### src/rtl/cue_decode.sv
`default_nettype none
// ============================================================================
// Module   : cue_decode
// Brief    : Per-frame snapshot of three tracker zones, validated and reduced
//            to debounced front (smallest) / back (largest) box centres.
// Revision : 1.0 - initial release
// ============================================================================
module cue_decode #(
  parameter int MIN_SIZE    = 2,
  parameter int MISS_FRAMES = 3
) (
  input  logic        clk,
  input  logic        reset,
  input  logic [10:0] hcount,
  input  logic [10:0] vcount,
  input  logic [21:0] hor1,
  input  logic [21:0] vert1,
  input  logic [21:0] hor2,
  input  logic [21:0] vert2,
  input  logic [21:0] hor3,
  input  logic [21:0] vert3,
  output logic [10:0] front_x,
  output logic [10:0] front_y,
  output logic [10:0] back_x,
  output logic [10:0] back_y,
  output logic        cue_valid,
  output logic        cue_update,
  output logic [1:0]  zones_seen
);

  localparam int             c_MW        = (MISS_FRAMES < 2) ? 1 : $clog2(MISS_FRAMES + 1);
  localparam logic [c_MW-1:0] c_MISS_MAX = c_MW'(MISS_FRAMES);
  localparam logic [10:0]    c_MIN_SIZE  = 11'(MIN_SIZE);

  typedef enum logic [2:0] {
    S_IDLE  = 3'd0,
    S_VALID = 3'd1,
    S_AREA  = 3'd2,
    S_CMP1  = 3'd3,
    S_CMP2  = 3'd4,
    S_OUT   = 3'd5
  } state_t;

  state_t r_state;
  state_t w_state_nxt;

  logic [21:0] w_hor  [3];
  logic [21:0] w_vert [3];
  logic        w_strobe;

  logic [10:0] r_left  [3];
  logic [10:0] r_right [3];
  logic [10:0] r_top   [3];
  logic [10:0] r_bot   [3];

  logic [10:0] w_w    [3];
  logic [10:0] w_h    [3];
  logic [2:0]  w_ok;
  logic [21:0] w_area [3];

  logic [10:0] r_w [3];
  logic [10:0] r_h [3];
  logic [2:0]  r_ok;
  logic [21:0] r_amin [3];
  logic [21:0] r_amax [3];

  logic [1:0]  r_fidx;
  logic [1:0]  r_bidx;
  logic [21:0] r_fbest;
  logic [21:0] r_bbest;

  logic [1:0]      w_cnt;
  logic [c_MW-1:0] r_miss;
  logic [c_MW-1:0] w_miss_inc;

  logic [10:0] w_fx, w_fy, w_bx, w_by;
  logic [10:0] r_fx, r_fy, r_bx, r_by;
  logic        r_valid;
  logic        r_update;
  logic [1:0]  r_zones;

  function automatic logic [10:0] mid(input logic [10:0] a, input logic [10:0] b);
    return 11'(({1'b0, a} + {1'b0, b}) >> 1);
  endfunction

  assign w_hor[0]  = hor1;
  assign w_hor[1]  = hor2;
  assign w_hor[2]  = hor3;
  assign w_vert[0] = vert1;
  assign w_vert[1] = vert2;
  assign w_vert[2] = vert3;

  assign w_strobe = (hcount == 11'd0) && (vcount == 11'd0);

  // Differences wrap at 11 bits; the ordering terms reject the wrapped cases.
  for (genvar gi = 0; gi < 3; gi++) begin : g_zone
    assign w_w[gi]    = r_right[gi] - r_left[gi];
    assign w_h[gi]    = r_bot[gi] - r_top[gi];
    assign w_ok[gi]   = (r_right[gi] > r_left[gi]) && (r_bot[gi] > r_top[gi]) &&
                        (w_w[gi] >= c_MIN_SIZE) && (w_h[gi] >= c_MIN_SIZE);
    assign w_area[gi] = {11'd0, r_w[gi]} * {11'd0, r_h[gi]};
  end

  assign w_cnt      = {1'b0, r_ok[0]} + {1'b0, r_ok[1]} + {1'b0, r_ok[2]};
  assign w_miss_inc = (r_miss == c_MISS_MAX) ? r_miss : r_miss + 1'b1;

  assign w_fx = mid(r_left[r_fidx], r_right[r_fidx]);
  assign w_fy = mid(r_top[r_fidx],  r_bot[r_fidx]);
  assign w_bx = mid(r_left[r_bidx], r_right[r_bidx]);
  assign w_by = mid(r_top[r_bidx],  r_bot[r_bidx]);

  always_ff @(posedge clk) begin
    if (reset) begin
      r_state <= S_IDLE;
    end else begin
      r_state <= w_state_nxt;
    end
  end

  always_comb begin
    w_state_nxt = r_state;
    case (r_state)
      S_IDLE:  if (w_strobe) w_state_nxt = S_VALID;
      S_VALID: w_state_nxt = S_AREA;
      S_AREA:  w_state_nxt = S_CMP1;
      S_CMP1:  w_state_nxt = S_CMP2;
      S_CMP2:  w_state_nxt = S_OUT;
      S_OUT:   w_state_nxt = S_IDLE;
      default: w_state_nxt = S_IDLE;
    endcase
  end

  always_ff @(posedge clk) begin
    if (reset) begin
      for (int i = 0; i < 3; i++) begin
        r_left[i]  <= '0;
        r_right[i] <= '0;
        r_top[i]   <= '0;
        r_bot[i]   <= '0;
        r_w[i]     <= '0;
        r_h[i]     <= '0;
        r_amin[i]  <= '0;
        r_amax[i]  <= '0;
      end
      r_ok     <= '0;
      r_fidx   <= '0;
      r_bidx   <= '0;
      r_fbest  <= '0;
      r_bbest  <= '0;
      r_miss   <= '0;
      r_fx     <= '0;
      r_fy     <= '0;
      r_bx     <= '0;
      r_by     <= '0;
      r_valid  <= 1'b0;
      r_update <= 1'b0;
      r_zones  <= '0;
    end else begin
      r_update <= 1'b0;
      case (r_state)
        S_IDLE: begin
          if (w_strobe) begin
            for (int i = 0; i < 3; i++) begin
              r_left[i]  <= w_hor[i][21:11];
              r_right[i] <= w_hor[i][10:0];
              r_top[i]   <= w_vert[i][21:11];
              r_bot[i]   <= w_vert[i][10:0];
            end
          end
        end
        S_VALID: begin
          r_ok <= w_ok;
          for (int i = 0; i < 3; i++) begin
            r_w[i] <= w_w[i];
            r_h[i] <= w_h[i];
          end
        end
        S_AREA: begin
          // Invalid zones can never win either search: real areas are < 2^22-1.
          for (int i = 0; i < 3; i++) begin
            r_amin[i] <= r_ok[i] ? w_area[i] : '1;
            r_amax[i] <= r_ok[i] ? w_area[i] : '0;
          end
        end
        S_CMP1: begin
          if (r_amin[1] < r_amin[0]) begin
            r_fidx  <= 2'd1;
            r_fbest <= r_amin[1];
          end else begin
            r_fidx  <= 2'd0;
            r_fbest <= r_amin[0];
          end
          if (r_amax[1] >= r_amax[0]) begin
            r_bidx  <= 2'd1;
            r_bbest <= r_amax[1];
          end else begin
            r_bidx  <= 2'd0;
            r_bbest <= r_amax[0];
          end
        end
        S_CMP2: begin
          if (r_amin[2] < r_fbest) r_fidx <= 2'd2;
          if (r_amax[2] >= r_bbest) r_bidx <= 2'd2;
        end
        S_OUT: begin
          r_update <= 1'b1;
          r_zones  <= w_cnt;
          if (w_cnt >= 2'd2) begin
            r_fx    <= w_fx;
            r_fy    <= w_fy;
            r_bx    <= w_bx;
            r_by    <= w_by;
            r_miss  <= '0;
            r_valid <= 1'b1;
          end else begin
            r_miss <= w_miss_inc;
            if (w_miss_inc == c_MISS_MAX) r_valid <= 1'b0;
          end
        end
        default: ;
      endcase
    end
  end

  assign front_x    = r_fx;
  assign front_y    = r_fy;
  assign back_x     = r_bx;
  assign back_y     = r_by;
  assign cue_valid  = r_valid;
  assign cue_update = r_update;
  assign zones_seen = r_zones;

endmodule
`default_nettype wire
### config.mk
export PLATFORM = asap7
export DESIGN_NAME = cue_decode
export DESIGN_NICKNAME = d
export VERILOG_FILES = /design/src/rtl/cue_decode.sv
export SDC_FILE = /design/constraint.sdc
export NUM_CORES = 2
export LEC_CHECK = 0
export ABC_AREA = 0
export BUFFER_PORTS_ARGS = -buffer_cell BUFx2_ASAP7_75t_R
export CAP_MARGIN = 30
export CORE_AREA = 2 2 36.8 37
export CORNER = BC
export CTS_CLUSTER_DIAMETER = 50
export DETAILED_ROUTE_END_ITERATION = 12
export DIE_AREA = 0 0 38.8 39
export PLACE_DENSITY = 0.72
export RECOVER_POWER = 25
export SLEW_MARGIN = 15
export SYNTH_ARGS = -nofsm -noshare
export SYNTH_HDL_FRONTEND = slang
export SYNTH_SLANG_ARGS = --single-unit
### constraint.sdc
# times in ps, capacitances in fF
create_clock -name clk -period 640 [get_ports clk]
set_input_delay 32 -clock clk [delete_from_list [all_inputs] [get_ports clk]]
set_output_delay 32 -clock clk [all_outputs]
set_load 1 [all_outputs]
==> results.txt <==
Status -> finished, final reports clean
Die width -> 38.8 um
Pwr Density -> 3230 nW/um^2
Final worst path period share -> 94.4%
Final hold viol count -> 0
First-pass iteration count of the detailed router -> 6
Clock Tree Buf Depth -> 3
Post-DP HPWL -> 10200 um
Largest net degree at the start of global routing -> 129
HP Class -> in2reg
Core area -> 1210 sq um
Root Buffer -> BUFx8
Most frequent cells in the layout -> INVx1 (731), BUFx2 (613), DFFHQNx1 (436)
Hold_ws -> 4.44 ps
WP data required -> 712 ps
Minimum clock period -> 604 ps
Critical-path cell with the highest stage delay -> FAx1
Worst r2r path cells -> 19
I/O pin cnt -> 204
Grt ovf -> 0
Synth Flop Type -> DFFHQNx1
Max-cap violations -> 0
Area leader, netlist -> DFFHQNx1
Most used cell, CP -> FAx1
Clk sink count -> 438
GRT Overall Usage -> 10.1%
Full die area -> 1510 sq um
Total CTS buffers -> 24
Crit-path cells -> OR2x2, FAx1, FAx1, INVx1, FAx1, INVx1, FAx1, INVx1, FAx1, OR2x2, MAJx2, AO21x1, AND2x2, AO21x1, OA211x2, OA21x2, OAI21x1, XNOR2x2, AO32x1
Sequential share of the synthesized area -> 23.6%
Slew Viols, Final -> 0
Post-Synthesis Cell Area -> 541 sq um
Seq cells post-synth -> 438
Area grow syn2layout -> 9.18%
Critical R2R Capture -> r_amax[0][42]
Synthesized area per cell -> 0.121 sq um
Starting Density -> 44.7%
Crit. End Element -> flop
Post-CTS setup buffer count -> 0
Static Leak -> 428 nW
Largest stage delay on the critical path -> 93 ps
Vias in the first global route -> 36200
RSZ-0062 raised after global routing -> no
Detailed-route DRC error count -> 0
Max Freq -> 1.65 GHz
Finish-stage setup viols -> 0
Layout Cells excl Fill -> 5206
Total power -> 1.91 mW
Syn Nets -> 4872
CTS tree -> built
Synth cell types -> 44
Ys Warns -> 5
Mapped Cells -> 4453
Reg2Reg Launch Point -> r_h[0][18]
Arr. time, crit path -> 677 ps
Inserted Diodes -> 0
# resized after CTS -> 0
Nets -> 5285
IO Port Bufs -> 203
Placer congestion estimate -> 0.600
Crit path depth -> 19
Row Count -> 129
Vias per cell -> 7.72
First-pass GRT wire length -> 20000 um
Overall routed net length -> 13200 um
ANT nets after route -> 0
Largest cells by area after synthesis -> DFFHQNx1 (24%), FAx1 (9.9%), XNOR2x2 (8.6%)
CP delay by family, top -> adder cells
R2r setup slk -> 36 ps
Hold Buf Count CTS -> 400
Die height -> 39 um
Crit start category -> flop
DR iter-0 viols -> 1350
Crit path launch -> r_h[0][18]
Worst setup endpoint -> r_amax[0][42]
Routed len/inst -> 2.53 um
Via count -> 40200
Maximum vdd drop -> 2.75 mV
Clk pin slew, worst setup/hold paths -> 16 ps
Skew final -> 8.78 ps
Synth top area share -> 23.6%
Commonest non-fill, non-tap cell in the layout -> INVx1
Buf+Inv Stages, Crit Path -> 3
Asr flop ratio synth -> 0%
CTS H-tree lvls -> 1
Critical-path maximum fanout -> 8
Setup tns final -> 0 ps
WS Path Type -> reg2reg
Clock Latency Late Sink -> 75 ps
Slew @ Worst Pin -> 309 ps
Placed insts -> 4762
Worst relative slew slack -> 3.52%
Fraction of layout cells with a size suffix above 1 -> 39.3%
==> kinds of logic after synthesis <==
logic type               Yosys count  synth area share [%]
XOR/XNOR                         389                  11.5
AO/OA/AOI/OAI                    951                  20.4
buffers and inverters           1044                  10.2
AND/OR/NAND/NOR                 1188                  20.0
flip-flops                       438                  23.6
adder cells (fa/ha/maj)          443                  14.3
==> cell type report <==
| class | instances | area [sq um] |
|---|---|---|
| multi-input combinational | 2971 | 358 |
| timing repair buffer | 699 | 53.1 |
| clock inverter | 5 | 0.744 |
| sequential | 438 | 128 |
| clock buffer | 38 | 9.30 |
| inverter | 732 | 32.0 |
| fill | 5655 | 619 |
| tap | 323 | 9.42 |
==> sequential cells by signal, summed over array words and instances (netlist names), 2 cells and up, named ones only <==
| signal | cells |
|---|---|
| r_h | 33 |
| back_y | 11 |
| r_fbest | 22 |
| zones_seen | 2 |
| front_x | 11 |
| r_state | 3 |
| r_miss | 2 |
| r_amin | 66 |
| r_fidx | 2 |
| r_ok | 3 |
| r_bbest | 22 |
| r_left | 33 |
| front_y | 11 |
| r_top | 33 |
| r_bidx | 2 |
| r_amax | 66 |
| r_bot | 33 |
| r_right | 33 |
| back_x | 11 |
| r_w | 33 |
==> Yosys cell counts, drive strengths merged (2+ instances only) <==
cell type	instances
DFFHQN	438
AOI22	7
XOR2	96
OA21	107
INV	732
BUF	312
NAND3	23
NOR2	421
AO222	3
OR5	5
AOI221	5
AO221	43
AND2	76
NAND2	308
AND5	12
OA22	8
AO32	64
AND4	21
MAJ	180
OR4	67
AND3	55
NOR3	6
AO211	2
AOI211	6
AOI21	49
OAI22	74
OAI21	37
FA	263
AO22	54
OR2	104
AO21	190
XNOR2	293
OA211	293
OA222	6
OR3	90
==> stage by stage <==
stage / setup slack [ps] / util (%) / area, sq um
3_3_place_gp: 37.7 / 45.5 / 550
5_1_grt: 10.9 / 48.8 / 590
6_report: 35.6 / 48.8 / 590
4_1_cts: 35.1 / 48.8 / 590
3_5_place_dp: 32.4 / 45.6 / 551
2_1_floorplan: 51.4 / - / 541
==> power by group <==
part | internal (mW) | switching, mW | total (mW) | leakage, nW
combinational | 0.0469 | 0.0403 | 0.0875 | 346
sequential | 1.03 | 0.00000918 | 1.03 | 72.4
clock | 0.409 | 0.384 | 0.792 | 9.49
==> how the worst min path moves through the flow <==
stage / startpoint / to / slack, ps / depth (start not counted)
3_5_place_dp: r_amin[0][63] / r_amin[0][63] / 35 / 1
5_1_grt: vert2[1] / r_bot[1][1] / 2 / 4
6_report: vert2[1] / r_bot[1][1] / 4 / 4
4_1_cts: vert2[1] / r_bot[1][1] / 2 / 4
3_3_place_gp: r_amin[0][63] / r_amin[0][63] / 35 / 1
2_1_floorplan: r_amax[0][49] / r_amax[0][49] / 34 / 1
==> routing by layer <==
layer / routed length, um / GRT usage [%] / vias up
M1: - / - / 14900
M2: 4530 / 22.5 / 22500
M3: 6860 / 22.2 / 2576
M4: 1380 / 2.11 / 228
M5: 394 / 1.86 / 2
M6: 7 / 0 / 0
M7: 0 / 0 / -
==> worst reg2reg max path, stage delays in order (launching register included) <==
cell,delay [ps]
DFFHQNx1,58
OR2x2,29
FAx1,47
FAx1,38
INVx1,14
FAx1,29
INVx1,12
FAx1,57
INVx1,13
FAx1,93
OR2x2,37
MAJx2,23
AO21x1,16
AND2x2,15
AO21x1,14
OA211x2,26
OA21x2,22
OAI21x1,11
XNOR2x2,25
AO32x1,22
(Power assumes the default switching activity.)
